===== src/rtl/wr_slave_arbiter.sv =====
// Three-master to one-slave write arbiter: round-robin AW grant, W ordering
// via a small FIFO of granted master indices, and B routing by the upper
// ID bits. Outstanding writes at the slave are capped at MAX_OUT.
module wr_slave_arbiter #(
  parameter int ADDR_W  = 32,
  parameter int DATA_W  = 32,
  parameter int MAX_OUT = 3
) (
  input  logic                  clk,
  input  logic                  rst_n,
  // master AW
  input  logic [2:0]            m_awvalid,
  output logic [2:0]            m_awready,
  input  logic [11:0]           m_awid,
  input  logic [3*ADDR_W-1:0]   m_awaddr,
  input  logic [23:0]           m_awlen,
  // master W
  input  logic [2:0]            m_wvalid,
  input  logic [2:0]            m_wlast,
  output logic [2:0]            m_wready,
  input  logic [3*DATA_W-1:0]   m_wdata,
  // master B
  output logic [2:0]            m_bvalid,
  input  logic [2:0]            m_bready,
  output logic [3:0]            m_bid,
  output logic [1:0]            m_bresp,
  // slave AW
  output logic                  s_awvalid,
  input  logic                  s_awready,
  output logic [5:0]            s_awid,
  output logic [ADDR_W-1:0]     s_awaddr,
  output logic [7:0]            s_awlen,
  // slave W
  output logic                  s_wvalid,
  output logic [DATA_W-1:0]     s_wdata,
  output logic                  s_wlast,
  input  logic                  s_wready,
  // slave B
  input  logic                  s_bvalid,
  input  logic [5:0]            s_bid,
  input  logic [1:0]            s_bresp,
  output logic                  s_bready,
  // status
  output logic [2:0]            out_cnt
);

  localparam logic [2:0] MAX_C    = 3'(MAX_OUT);
  localparam int         PTR_W    = (MAX_OUT > 1) ? $clog2(MAX_OUT) : 1;
  localparam logic [PTR_W-1:0] PTR_LAST = PTR_W'(MAX_OUT - 1);

  typedef enum logic {IDLE, GRANT} state_t;

  state_t            state;
  logic              aw_valid_q;
  logic [1:0]        grant_idx;
  logic [1:0]        last_grant;
  logic [1:0]        next_grant;

  logic [1:0]        fifo_mem [(1 << PTR_W)];
  logic [PTR_W-1:0]  wr_ptr;
  logic [PTR_W-1:0]  rd_ptr;
  logic [2:0]        fifo_cnt;
  logic              fifo_empty;
  logic [1:0]        head;

  logic [3:0]        sel_awid;
  logic [ADDR_W-1:0] sel_awaddr;
  logic [7:0]        sel_awlen;
  logic              sel_wvalid;
  logic              sel_wlast;
  logic [DATA_W-1:0] sel_wdata;

  logic              aw_hs;
  logic              b_hs;
  logic              w_pop;
  logic [1:0]        b_idx;

  assign aw_hs      = aw_valid_q & s_awready;
  assign b_hs       = s_bvalid & s_bready;
  assign fifo_empty = (fifo_cnt == 3'd0);
  assign head       = fifo_mem[rd_ptr];
  assign b_idx      = s_bid[5:4];

  // Round-robin pick: first requester at or after last_grant+1 (mod 3)
  always_comb begin
    logic [1:0] start;
    logic [2:0] sum;
    logic [1:0] cand;
    logic       found;
    next_grant = 2'd0;
    found      = 1'b0;
    start      = (last_grant >= 2'd2) ? 2'd0 : last_grant + 2'd1;
    for (int unsigned i = 0; i < 3; i++) begin
      sum  = {1'b0, start} + 3'(i);
      cand = (sum >= 3'd3) ? 2'(sum - 3'd3) : sum[1:0];
      if (!found && m_awvalid[cand]) begin
        found      = 1'b1;
        next_grant = cand;
      end
    end
  end

  // Payload muxes: AW fields from the granted master, W fields from FIFO head
  always_comb begin
    sel_awid   = '0;
    sel_awaddr = '0;
    sel_awlen  = '0;
    sel_wvalid = 1'b0;
    sel_wlast  = 1'b0;
    sel_wdata  = '0;
    for (int unsigned k = 0; k < 3; k++) begin
      if (grant_idx == 2'(k)) begin
        sel_awid   = m_awid[k*4 +: 4];
        sel_awaddr = m_awaddr[k*ADDR_W +: ADDR_W];
        sel_awlen  = m_awlen[k*8 +: 8];
      end
      if (head == 2'(k)) begin
        sel_wvalid = m_wvalid[k];
        sel_wlast  = m_wlast[k];
        sel_wdata  = m_wdata[k*DATA_W +: DATA_W];
      end
    end
  end

  assign s_awvalid = aw_valid_q;
  assign s_awid    = {grant_idx, sel_awid};
  assign s_awaddr  = sel_awaddr;
  assign s_awlen   = sel_awlen;
  assign m_awready = aw_valid_q ? (3'(s_awready) << grant_idx) : '0;

  assign s_wvalid  = !fifo_empty && sel_wvalid;
  assign s_wdata   = sel_wdata;
  assign s_wlast   = sel_wlast;
  assign m_wready  = fifo_empty ? '0 : (3'(s_wready) << head);
  assign w_pop     = s_wvalid & s_wready & s_wlast;

  assign m_bid     = s_bid[3:0];
  assign m_bresp   = s_bresp;

  // B routing by ID prefix; prefix 3 has no owner and is sunk silently.
  // m_bvalid is held low while reset is asserted so no B completes then.
  always_comb begin
    m_bvalid = '0;
    s_bready = 1'b1;
    if (b_idx != 2'd3) begin
      s_bready = m_bready[b_idx];
      if (rst_n) m_bvalid[b_idx] = s_bvalid;
    end
  end

  // AW FSM: grant is captured on entry to GRANT and held until accepted
  always_ff @(posedge clk or negedge rst_n) begin
    if (!rst_n) begin
      state      <= IDLE;
      aw_valid_q <= 1'b0;
      grant_idx  <= 2'd0;
      last_grant <= 2'd2;
    end else begin
      case (state)
        IDLE: begin
          if (|m_awvalid && (out_cnt < MAX_C) && (fifo_cnt < MAX_C)) begin
            state      <= GRANT;
            aw_valid_q <= 1'b1;
            grant_idx  <= next_grant;
          end
        end
        GRANT: begin
          if (s_awready) begin
            state      <= IDLE;
            aw_valid_q <= 1'b0;
            last_grant <= grant_idx;
          end
        end
        default: begin
          state      <= IDLE;
          aw_valid_q <= 1'b0;
        end
      endcase
    end
  end

  // Outstanding counter: AW adds, B removes, both together cancel; floor at 0
  always_ff @(posedge clk or negedge rst_n) begin
    if (!rst_n) begin
      out_cnt <= '0;
    end else if (aw_hs && !b_hs) begin
      out_cnt <= out_cnt + 3'd1;
    end else if (b_hs && !aw_hs && (out_cnt != 3'd0)) begin
      out_cnt <= out_cnt - 3'd1;
    end
  end

  // W-order FIFO: push granted index on AW accept, pop on last W beat
  always_ff @(posedge clk or negedge rst_n) begin
    if (!rst_n) begin
      wr_ptr   <= '0;
      rd_ptr   <= '0;
      fifo_cnt <= '0;
      for (int unsigned i = 0; i < (1 << PTR_W); i++) fifo_mem[i] <= '0;
    end else begin
      if (aw_hs) begin
        fifo_mem[wr_ptr] <= grant_idx;
        wr_ptr <= (wr_ptr == PTR_LAST) ? '0 : wr_ptr + 1'b1;
      end
      if (w_pop) begin
        rd_ptr <= (rd_ptr == PTR_LAST) ? '0 : rd_ptr + 1'b1;
      end
      case ({aw_hs, w_pop})
        2'b10:   fifo_cnt <= fifo_cnt + 3'd1;
        2'b01:   fifo_cnt <= fifo_cnt - 3'd1;
        default: fifo_cnt <= fifo_cnt;
      endcase
    end
  end

endmodule


===== config.mk =====
export PLATFORM = ihp-sg13g2
export DESIGN_NAME = wr_slave_arbiter
export DESIGN_NICKNAME = d
export VERILOG_FILES = /design/src/rtl/wr_slave_arbiter.sv
export SDC_FILE = /design/constraint.sdc
export NUM_CORES = 1
export LEC_CHECK = 0
export BUFFER_PORTS_ARGS = -buffer_cell sg13g2_buf_2
export CORE_ASPECT_RATIO = 1.2
export CORE_MARGIN = 25
export CORE_UTILIZATION = 40
export CTS_CLUSTER_SIZE = 8
export DETAILED_ROUTE_END_ITERATION = 7
export PLACE_DENSITY_LB_ADDON = 0.3
export SETUP_SLACK_MARGIN = 0.2
export SLEW_MARGIN = 30
export SYNTH_ARGS = -nofsm -noshare
export SYNTH_HDL_FRONTEND = slang
export SYNTH_SLANG_ARGS = --single-unit

===== constraint.sdc =====
create_clock -name clk -period 3.2 [get_ports clk]
set_input_delay 0.16 -clock clk [delete_from_list [all_inputs] [get_ports clk]]
set_output_delay 0.16 -clock clk [all_outputs]
set_load 0.01 [all_outputs]

==> flow_metrics.env, run 1 <==
export IMPL_status="completed"
export IMPL_grt_pass1_vias=4383
export IMPL_worstPathRequired_ns=3.04
export IMPL_dr_wl_metal4_um=657
export IMPL_cts_tree="done"
export IMPL_holdBufCountCts=0
export IMPL_fmax_mhz=447
export IMPL_die_x_um=156
export IMPL_fillers=730
export IMPL_gp_congestion=0.686
export IMPL_grt_overflow=0
export IMPL_arrival_ns=2.08
export IMPL_synth_most_common_cell="nand2_1"
export IMPL_yosysWarnings=1
export IMPL_track_usage_pct=11.3
export IMPL_end_kind="primary output"
export IMPL_worstHoldPathType="in2reg"
export IMPL_worst_pin_slew_ns=0.312
export IMPL_drv_fanout=0
export IMPL_detail_route_wl_per_cell_um=30.7
export IMPL_synth_cells=457
export IMPL_vdd_drop_max_v=0.00542
export IMPL_fin_tns_setup_ns=0
export IMPL_dp_hpwl_um=22200
export IMPL_cts_sinks=24
export IMPL_wl_metal2_um=11900
export IMPL_synth_area_leader_cell="dfrbpq_1"
export IMPL_final_hold_violation_count=0
export IMPL_drcViolationCount=0
export IMPL_startpoint_type="register"
export IMPL_cp_cell_sequence="mux4_1, nor2b_1, buf_1, buf_1, buf_1, buf_1, a22oi_1, inv_1, buf_2"
export IMPL_maxCapViolCount=0
export IMPL_drive_gt1_share_pct=43.1
export IMPL_rows=33
export IMPL_clock_latency_ns=0.19
export IMPL_synth_area_leaders="dfrbpq_1 (22%), mux2_1 (15%), o21ai_1 (9.8%)"
export IMPL_nWellTaps=0
export IMPL_critical_path_max_stage_delay_ns=0.37
export IMPL_grt_max_degree=9
export IMPL_cts_root_buffer="buf_4"
export IMPL_cp_common_cell="buf_1"
export IMPL_diodes=0
export IMPL_ys_flop_type="dfrbpq_1"
export IMPL_die_area_um2=27700
export IMPL_path_class="reg2out"
export IMPL_vias=4465
export IMPL_coreArea_um2=13200
export IMPL_worstPathMaxFanout=7
export IMPL_setup_viol=0
export IMPL_area_delta_synth_final_pct=57.4
export IMPL_p_leak_nw=348
export IMPL_layout_nets=1057
export IMPL_report_final_slew_viol_count=0
export IMPL_cts_inserted_buffers=5
export IMPL_initial_core_util_pct=41.0
export IMPL_htree_levels=2
export IMPL_min_period_ns=2.24
export IMPL_clk_path_buf_depth=2
export IMPL_drt_pass1_iter_count=5
export IMPL_grt_antenna_before_repair=0
export IMPL_cp_slowest_cell="mux4_1"
export IMPL_slew_headroom_pct=87.5
export IMPL_syn_area_per_cell_um2=11.8
export IMPL_rsz0062_at_grt="false"
export IMPL_postCtsSetupBuffers=0
export IMPL_synth_seq_cells=24
export IMPL_p_per_area_nw_per_um2=343
export IMPL_grt_pass1_wl_um=33700
export IMPL_die_y_um=177
export IMPL_yosysSeqAreaShare_pct=21.8
export IMPL_netlist_area_um2=5400
export IMPL_synth_cell_types=26
export IMPL_worst_path_buf_inv=6
export IMPL_finalWirelength_um=24700
export IMPL_drt_antenna_violating_nets=0
export IMPL_crit_family="buffers and inverters"
export IMPL_fin_hold_ws_ns=0.165
export IMPL_io_pins=353
export IMPL_cts_resized=0
export IMPL_period_share_pct=70.0
export IMPL_synth_nets=710
export IMPL_avgViaCountPerCell=5.57
export IMPL_synth_top_area_share_pct=21.8
export IMPL_io_buffers=340
export IMPL_skew_ns=0.00584
export IMPL_drtIter0Drc=245
export IMPL_path_clk_slew_ns=0.04
export IMPL_synth_common_cells="nand2_1 (63), o21ai_1 (58), a21oi_1 (48)"
export IMPL_metal3RoutedLength_um=12100
[area by class of cell]
class                           count  area, um^2  share of cell area, %
Multi-Input combinational cell    340        3570                   42.0
Timing Repair Buffer              388        3430                   40.4
Sequential cell                    24        1180                   13.8
Inverter                           45         245                   2.88
Clock buffer                        5        72.6                  0.854
[logic make-up (layout without fill, tap and decap cells)]
| group | count (synthesis) | in the layout | synth area share, % |
|---|---|---|---|
| compound gates | 144 | 144 | 25.7 |
| xor+xnor | 4 | 4 | 1.08 |
| buf+inv | 93 | 438 | 12.1 |
| flops | 24 | 24 | 21.8 |
| mux | 48 | 48 | 17.2 |
| simple gates | 144 | 144 | 22.1 |
[worst register-to-register path, stage delays in order (launching register included)]
cell and delay [ns]:
dfrbpq_1 0.29, mux4_1 0.37, nor2b_1 0.27, a22oi_1 0.18, nor3_2 0.26, mux2_1 0.23
xnor2_1 0.09
[cells in the final DEF, fill, tap and decap left out, drive strengths merged, types with 7 or more instances in the layout]
cell and n:
nor3 15, dfrbpq 24, o21ai 58, nand2 63, mux2 45, nor2 7, buf 393, and2 44
a21oi 48, inv 45, a22oi 34
[path summary, 6_finish.rpt]
check	start	end	slack, ns	cells after the start
worst max-delay path	rd_ptr[0]$_DFFE_PN0P_	s_wdata[5]	0.96	9
worst min-delay path	m_awvalid[2]	grant_idx[1]$_DFFE_PN0P_	0.16	3
worst max register to register	rd_ptr[0]$_DFFE_PN0P_	fifo_cnt[2]$_DFFE_PN0P_	1.40	6
worst min register to register	last_grant[0]$_DFFE_PN0P_	last_grant[0]$_DFFE_PN0P_	0.31	2
max in group asynchronous	rst_n	fifo_mem[5]$_DFFE_PN0P_	2.49	3
min in group asynchronous	rst_n	state$_DFF_PN0_	0.18	1
[metrics by stage]
step                      instances  setup slack (ns)  utilization, %  power, mW  cell area [um^2]
after global placement          797              1.31            63.9       2.72              8420
after floorplan                 457              1.75               -       1.95              5400
after detailed placement        797              1.22            63.9       2.78              8420
after global routing            802             0.799            64.5       3.12              8500
final                           802             0.961            64.5       2.91              8500
after CTS                       802             0.990            64.5       2.90              8500
[power breakdown]
| part | internal (mW) | switching (mW) |
|---|---|---|
| combinational | 0.999 | 1.10 |
| sequential | 0.598 | 0.0995 |
| clock | 0.0576 | 0.0615 |
| total | 1.66 | 1.26 |
[per-layer routing]
layer	global-route usage, %	part of all wire [%]
Metal3	19.4	49
Metal4	0.116	2.7
Metal2	26.6	48
Metal5	0	0.057
[state kept, by name, indices dropped and copies added (netlist names)]
| register | flops |
|---|---|
| s_awvalid | 1 |
| fifo_mem | 8 |
| out_cnt | 3 |
| grant_idx | 2 |
| state | 1 |
| wr_ptr | 2 |
| last_grant | 2 |
| fifo_cnt | 3 |
| rd_ptr | 2 |
Note: power is estimated with default switching activity, not from simulation.
==> run 2, diff against run 1 <==
--- a/config.mk
+++ b/config.mk
@@ -5,10 +5,11 @@
 export SDC_FILE = /design/constraint.sdc
 export NUM_CORES = 1
 export LEC_CHECK = 0
+export ABC_AREA = 1
 export BUFFER_PORTS_ARGS = -buffer_cell sg13g2_buf_2
 export CORE_ASPECT_RATIO = 1.2
 export CORE_MARGIN = 25
-export CORE_UTILIZATION = 40
+export CORE_UTILIZATION = 39
 export CTS_CLUSTER_SIZE = 8
 export DETAILED_ROUTE_END_ITERATION = 7
 export PLACE_DENSITY_LB_ADDON = 0.3
==> constraint.sdc (replaced) <==
create_clock -name clk -period 2.2 [get_ports clk]
set_input_delay 0.11 -clock clk [delete_from_list [all_inputs] [get_ports clk]]
set_output_delay 0.11 -clock clk [all_outputs]
set_load 0.01 [all_outputs]
==> flow_metrics.env, run 2 <==
export IMPL_status="completed"
export IMPL_synth_top_area_share_pct=35.8
export IMPL_drt_antenna_violating_nets=0
export IMPL_drv_fanout=0
export IMPL_area_delta_synth_final_pct=60.2
export IMPL_yosysSeqAreaShare_pct=22.5
export IMPL_p_leak_nw=341
export IMPL_rows=33
export IMPL_path_class="reg2out"
export IMPL_die_area_um2=27500
export IMPL_rsz0062_at_grt="false"
export IMPL_worst_hold_startpoint="s_awready"
export IMPL_grt_max_degree=9
export IMPL_drt_pass1_iter_count=7
export IMPL_synth_nets=784
export IMPL_slew_headroom_pct=85.0
export IMPL_cts_tree="done"
export IMPL_synth_cell_types=25
export IMPL_grt_pass1_wl_um=35700
export IMPL_ys_flop_type="dfrbpq_1"
export IMPL_cts_inserted_buffers=5
export IMPL_crit_path_start="rd_ptr[0]$_DFFE_PN0P_"
export IMPL_report_final_slew_viol_count=0
export IMPL_detail_route_wl_per_cell_um=29.7
export IMPL_vdd_drop_max_v=0.0151
export IMPL_synth_most_common_cell="nand2_1"
export IMPL_grt_antenna_before_repair=0
export IMPL_arrival_ns=1.72
export IMPL_grt_overflow=0
export IMPL_r2r_slack_ns=0.68
export IMPL_end_kind="primary output"
export IMPL_drcViolationCount=0
export IMPL_critical_path_max_stage_delay_ns=0.28
export IMPL_maxCapViolCount=0
export IMPL_clk_path_buf_depth=2
export IMPL_synth_common_cells="nand2_1 (258), nand3_1 (97), buf_1 (33)"
export IMPL_min_period_ns=1.83
export IMPL_r2r_cells=10
export IMPL_worstHoldPathType="in2reg"
export IMPL_final_hold_violation_count=0
export IMPL_cp_slowest_cell="dfrbpq_1"
export IMPL_synth_area_leader_cell="nand2_1"
export IMPL_synth_cells=531
export IMPL_syn_area_per_cell_um2=9.84
export IMPL_r2r_start="rd_ptr[0]$_DFFE_PN0P_"
export IMPL_synth_area_leaders="nand2_1 (36%), dfrbpq_1 (23%), nand3_1 (17%)"
export IMPL_coreArea_um2=13100
export IMPL_largest_reg_flops=8
export IMPL_worst_pin_slew_ns=0.376
export IMPL_synth_seq_cells=24
export IMPL_drive_gt1_share_pct=41.3
export IMPL_multi_input_area_um2=3600
export IMPL_cp_cell_sequence="nor2_2, nand2_2, nand2_2, nor2_2, inv_4, nor2_1, buf_1, buf_1, nand2_1, nand3_1, buf_2"
export IMPL_mostFrequentLayoutCells="buf_2 (343), nand2_1 (258), nand3_1 (97)"
export IMPL_utilization_pct=63.8
export IMPL_track_usage_pct=12.0
export IMPL_reg2reg_to="fifo_cnt[0]$_DFFE_PN0P_"
export IMPL_io_pins=353
export IMPL_vias=4865
export IMPL_gp_congestion=0.699
export IMPL_reg_top3="fifo_mem: 8 flops, fifo_cnt: 3 flops, out_cnt: 3 flops"
export IMPL_hold_depth=2
export IMPL_avgViaCountPerCell=5.55
export IMPL_dp_hpwl_um=23800
export IMPL_yosysWarnings=1
export IMPL_drtIter0Drc=294
export IMPL_htree_levels=2
export IMPL_setup_viol=0
export IMPL_fin_tns_setup_ns=0
export IMPL_largest_register="fifo_mem"
export IMPL_p_per_area_nw_per_um2=562
export IMPL_cts_root_buffer="buf_4"
export IMPL_cts_sinks=24
export IMPL_clock_latency_ns=0.19
export IMPL_regArea_um2=1180
export IMPL_netlist_area_um2=5230
export IMPL_path_clk_slew_ns=0.05
export IMPL_startpoint_type="register"
export IMPL_initial_core_util_pct=39.9
export IMPL_finalWirelength_um=26100
export IMPL_cts_resized=0
export IMPL_skew_ns=0.00541
export IMPL_layout_nets=1132
export IMPL_min_to="state$_DFF_PN0_"
export IMPL_postCtsSetupBuffers=0
export IMPL_die_y_um=177
export IMPL_io_buffers=340
export IMPL_worstPathMaxFanout=8
export IMPL_final_common_cell="buf_2"
export IMPL_nWellTaps=0
export IMPL_holdBufCountCts=0
export IMPL_fillers=789
export IMPL_diodes=0
export IMPL_period_share_pct=83.0
export IMPL_grt_pass1_vias=4544
export IMPL_fmax_mhz=548
export IMPL_worstPathRequired_ns=2.09
export IMPL_die_x_um=156
[run 2: changes by cell type after synthesis, moves of 3 or more]
| cell | before | now |
|---|---|---|
| buf_1 | 43 | 33 |
| nor2_2 | 0 | 6 |
| nand3_1 | 2 | 97 |
| mux4_1 | 3 | 0 |
| a22oi_1 | 34 | 0 |
| nor2_1 | 7 | 17 |
| nor4_1 | 0 | 3 |
| inv_1 | 45 | 24 |
| mux2_1 | 45 | 0 |
| o21ai_1 | 58 | 18 |
| nand2_2 | 0 | 4 |
| nand2_1 | 63 | 258 |
| and2_1 | 44 | 0 |
| a21oi_1 | 48 | 10 |
[run 2: critical path: cells and delay by family (launching register included)]
kind          cells  cell delay [ns]
simple gates      7             0.72
buf+inv           4             0.53
flops             1             0.28
[run 2: cell type report]
cell class	instances	share of cell area (%)
multi-input combinational	444	43.1
timing repair buffer	377	40.1
sequential	24	14.0
inverter	27	1.91
clock buffer	5	0.867
[run 2: cell families after synthesis]
family / Yosys count / synth area share (%)
AOI/OAI and AO/OA: 30 / 5.42
xor gates and xnor gates: 5 / 1.39
buffers and inverters: 63 / 8.54
DFF: 24 / 22.5
and+or+nand+nor: 409 / 62.2
[run 2: report_power, final]
part           internal [mW]  switching [mW]
Combinational           1.42            2.11
Sequential             0.884           0.120
Clock                 0.0838          0.0897
Total                   2.39            2.32
[run 2: metal layers]
metal / GRT usage [%] / wire length (um) / vias up
Metal5: 0 / 0 / -
Metal1: - / - / 2409
Metal4: 0.182 / 958 / 0
Metal3: 18.8 / 11400 / 184
Metal2: 30.5 / 13700 / 2272
[run 2: worst max-delay path by stage]
stage,endpoint,cells past startpoint
final,s_wdata[12],11
after global routing,s_wdata[12],11
after CTS,s_wdata[12],11
after detailed placement,s_wdata[12],11
after global placement,s_wdata[7],11
after floorplan,fifo_cnt[0]$_DFFE_PN0P_,13
[run 2: through the flow]
step / instances / hold slack (ns) / power [mW] / cell area (um^2) / setup slack [ns]
global placement: 872 / 0.220 / 4.43 / 8300 / 0.704
finish: 877 / 0.0756 / 4.71 / 8370 / 0.374
CTS: 877 / 0.0719 / 4.70 / 8370 / 0.376
detailed placement: 872 / 0.220 / 4.51 / 8300 / 0.599
floorplan: 531 / 0.191 / 2.87 / 5230 / 0.956
global route: 877 / 0.0638 / 5.08 / 8370 / 0.216
==> run 3, diff against run 2 <==
--- a/config.mk
+++ b/config.mk
@@ -9,7 +9,7 @@
 export BUFFER_PORTS_ARGS = -buffer_cell sg13g2_buf_2
 export CORE_ASPECT_RATIO = 1.2
 export CORE_MARGIN = 25
-export CORE_UTILIZATION = 39
+export CORE_UTILIZATION = 35
 export CTS_CLUSTER_SIZE = 8
 export DETAILED_ROUTE_END_ITERATION = 7
 export PLACE_DENSITY_LB_ADDON = 0.3
==> constraint.sdc (replaced) <==
create_clock -name clk -period 1.65 [get_ports clk]
set_input_delay 0.0825 -clock clk [delete_from_list [all_inputs] [get_ports clk]]
set_output_delay 0.0825 -clock clk [all_outputs]
set_load 0.01 [all_outputs]
==> flow_metrics.env, run 3 (synthesis results as in run 2) <==
export IMPL_fillers=888
export IMPL_drv_fanout=0
export IMPL_worstPathRequired_ns=1.57
export IMPL_drcViolationCount=0
export IMPL_r2r_slack_ns=0.28
export IMPL_worst_hold_startpoint="s_awready"
export IMPL_cp_slowest_cell="dfrbpq_2"
export IMPL_grt_max_degree=9
export IMPL_io_pins=353
export IMPL_largest_register="fifo_mem"
export IMPL_metal3_usage_pct=17.6
export IMPL_cp_common_cell="nor2_2"
export IMPL_grt_use_metal2_pct=28.9
export IMPL_fmax_mhz=714
export IMPL_reg2reg_to="fifo_cnt[2]$_DFFE_PN0P_"
export IMPL_dp_cells=875
export IMPL_min_period_ns=1.40
export IMPL_vias=4820
export IMPL_holdBufCountCts=0
export IMPL_fin_hold_ws_ns=0.0578
export IMPL_p_per_area_nw_per_um2=789
export IMPL_drt_pass1_iter_count=4
export IMPL_cts_root_buffer="buf_4"
export IMPL_total_power_mw=6.87
export IMPL_largest_reg_flops=8
export IMPL_cts_sinks=24
export IMPL_pre_cts_slack_ns=0.175
export IMPL_layout_cells_non_filler=895
export IMPL_grt_overflow=0
export IMPL_setup_viol=0
export IMPL_grt_busiest_layer="Metal2"
export IMPL_fin_tns_setup_ns=0
export IMPL_vdd_drop_max_v=0.0122
export IMPL_drive_gt1_share_pct=43.1
export IMPL_avgViaCountPerCell=5.39
export IMPL_die_area_um2=29700
export IMPL_dp_hpwl_um=24200
export IMPL_period_share_pct=84.9
export IMPL_fin_ws_ns=0.249
export IMPL_die_y_um=184
export IMPL_initial_core_util_pct=35.6
export IMPL_grt_antenna_before_repair=0
export IMPL_gp_congestion=0.703
export IMPL_drtIter0Drc=265
export IMPL_diodes=0
export IMPL_worstHoldPathType="in2reg"
export IMPL_cp_cell_sequence="nor2_1, nor3_1, nor2_2, buf_1, nor2_2, buf_4, nand2_1, nand3_1, buf_2"
export IMPL_final_common_cell="buf_2"
export IMPL_startpoint_type="register"
export IMPL_r2r_cells=12
export IMPL_clk_path_buf_depth=2
export IMPL_use_metal4_pct=0.443
export IMPL_min_to="state$_DFF_PN0_"
export IMPL_worst_pin_slew_ns=0.334
export IMPL_area_delta_synth_final_pct=66.6
export IMPL_die_x_um=162
export IMPL_htree_levels=2
export IMPL_report_final_slew_viol_count=0
export IMPL_path_clk_slew_ns=0.04
export IMPL_coreArea_um2=14700
export IMPL_nWellTaps=0
export IMPL_grt_pass1_vias=4654
export IMPL_detail_route_wl_per_cell_um=29.9
export IMPL_cts_tree="done"
export IMPL_p_leak_nw=430
export IMPL_reg_top3="fifo_mem: 8 flops, fifo_cnt: 3 flops, out_cnt: 3 flops"
export IMPL_end_kind="primary output"
export IMPL_critical_path_max_stage_delay_ns=0.24
export IMPL_slew_headroom_pct=86.7
export IMPL_maxCapViolCount=0
export IMPL_track_usage_pct=11.4
export IMPL_hold_depth=2
export IMPL_rsz0062_at_grt="true"
export IMPL_worstPathMaxFanout=8
export IMPL_clock_latency_ns=0.19
export IMPL_cts_inserted_buffers=5
export IMPL_status="completed"
export IMPL_r2r_start="rd_ptr[0]$_DFFE_PN0P_"
export IMPL_path_class="reg2out"
export IMPL_skew_ns=0.00267
export IMPL_finalWirelength_um=26700
export IMPL_final_hold_violation_count=0
export IMPL_grt_pass1_wl_um=36800
export IMPL_rows=35
export IMPL_mostFrequentLayoutCells="buf_2 (344), nand2_1 (257), nand3_1 (97)"
export IMPL_arrival_ns=1.32
export IMPL_io_buffers=340
export IMPL_layout_nets=1150
export IMPL_drt_antenna_violating_nets=0
==> run 3: cell count changes in the layout (fill, tap and decap cells not counted), sizes merged <==
cell / previous run / this run
buf: 382 / 400
==> run 3: area by class of cell <==
cell class	instances	area [um^2]	share of cell area, %
Multi-Input combinational cell	444	3630	41.7
Clock buffer	5	72.6	0.834
Inverter	27	167	1.92
Timing Repair Buffer	395	3660	42.0
Sequential cell	24	1180	13.5
==> run 3: how the worst max path moves through the flow <==
stage,start,to,cells after the start
finish,rd_ptr[0]$_DFFE_PN0P_,s_wdata[5],9
global route,rd_ptr[0]$_DFFE_PN0P_,s_wdata[6],9
CTS,rd_ptr[0]$_DFFE_PN0P_,s_wdata[8],11
global placement,rd_ptr[0]$_DFFE_PN0P_,fifo_cnt[0]$_DFFE_PN0P_,10
detailed placement,rd_ptr[0]$_DFFE_PN0P_,fifo_cnt[0]$_DFFE_PN0P_,10
floorplan,rd_ptr[0]$_DFFE_PN0P_,fifo_cnt[0]$_DFFE_PN0P_,13
==> run 3: power by group <==
group / switching, mW / internal [mW]
clock network: 0.109 / 0.111
logic: 2.99 / 2.31
registers: 0.161 / 1.18
==> run 3: routing by layer <==
metal   part of all wire [%]  wire length (um)  vias up
Metal1                     -                 -     2448
Metal2                    53             14200     2225
Metal3                    43             11600      147
Metal4                   3.6               969        0
Metal5                     0                 0        -
==> run 3: repair_timing <==
| action | in CTS | in global routing |
|---|---|---|
| setup buffers | 2 | 13 |
| setup endpoints to repair | 59 | 74 |
| resized for setup | 12 | 17 |
| pin swaps | 0 | 14 |
==> run 3: metrics by stage <==
step	utilization (%)	area [um^2]
floorplan	-	5230
global placement	57.2	8400
detailed placement	57.2	8400
CTS	58.0	8510
global route	59.3	8710
finish	59.3	8710
==> run 3: critical path, delay by kind of cell, from the launching register on <==
family	cells	cell delay, ns
buffers and inverters	3	0.36
DFF	1	0.24
and+or+nand+nor	6	0.53
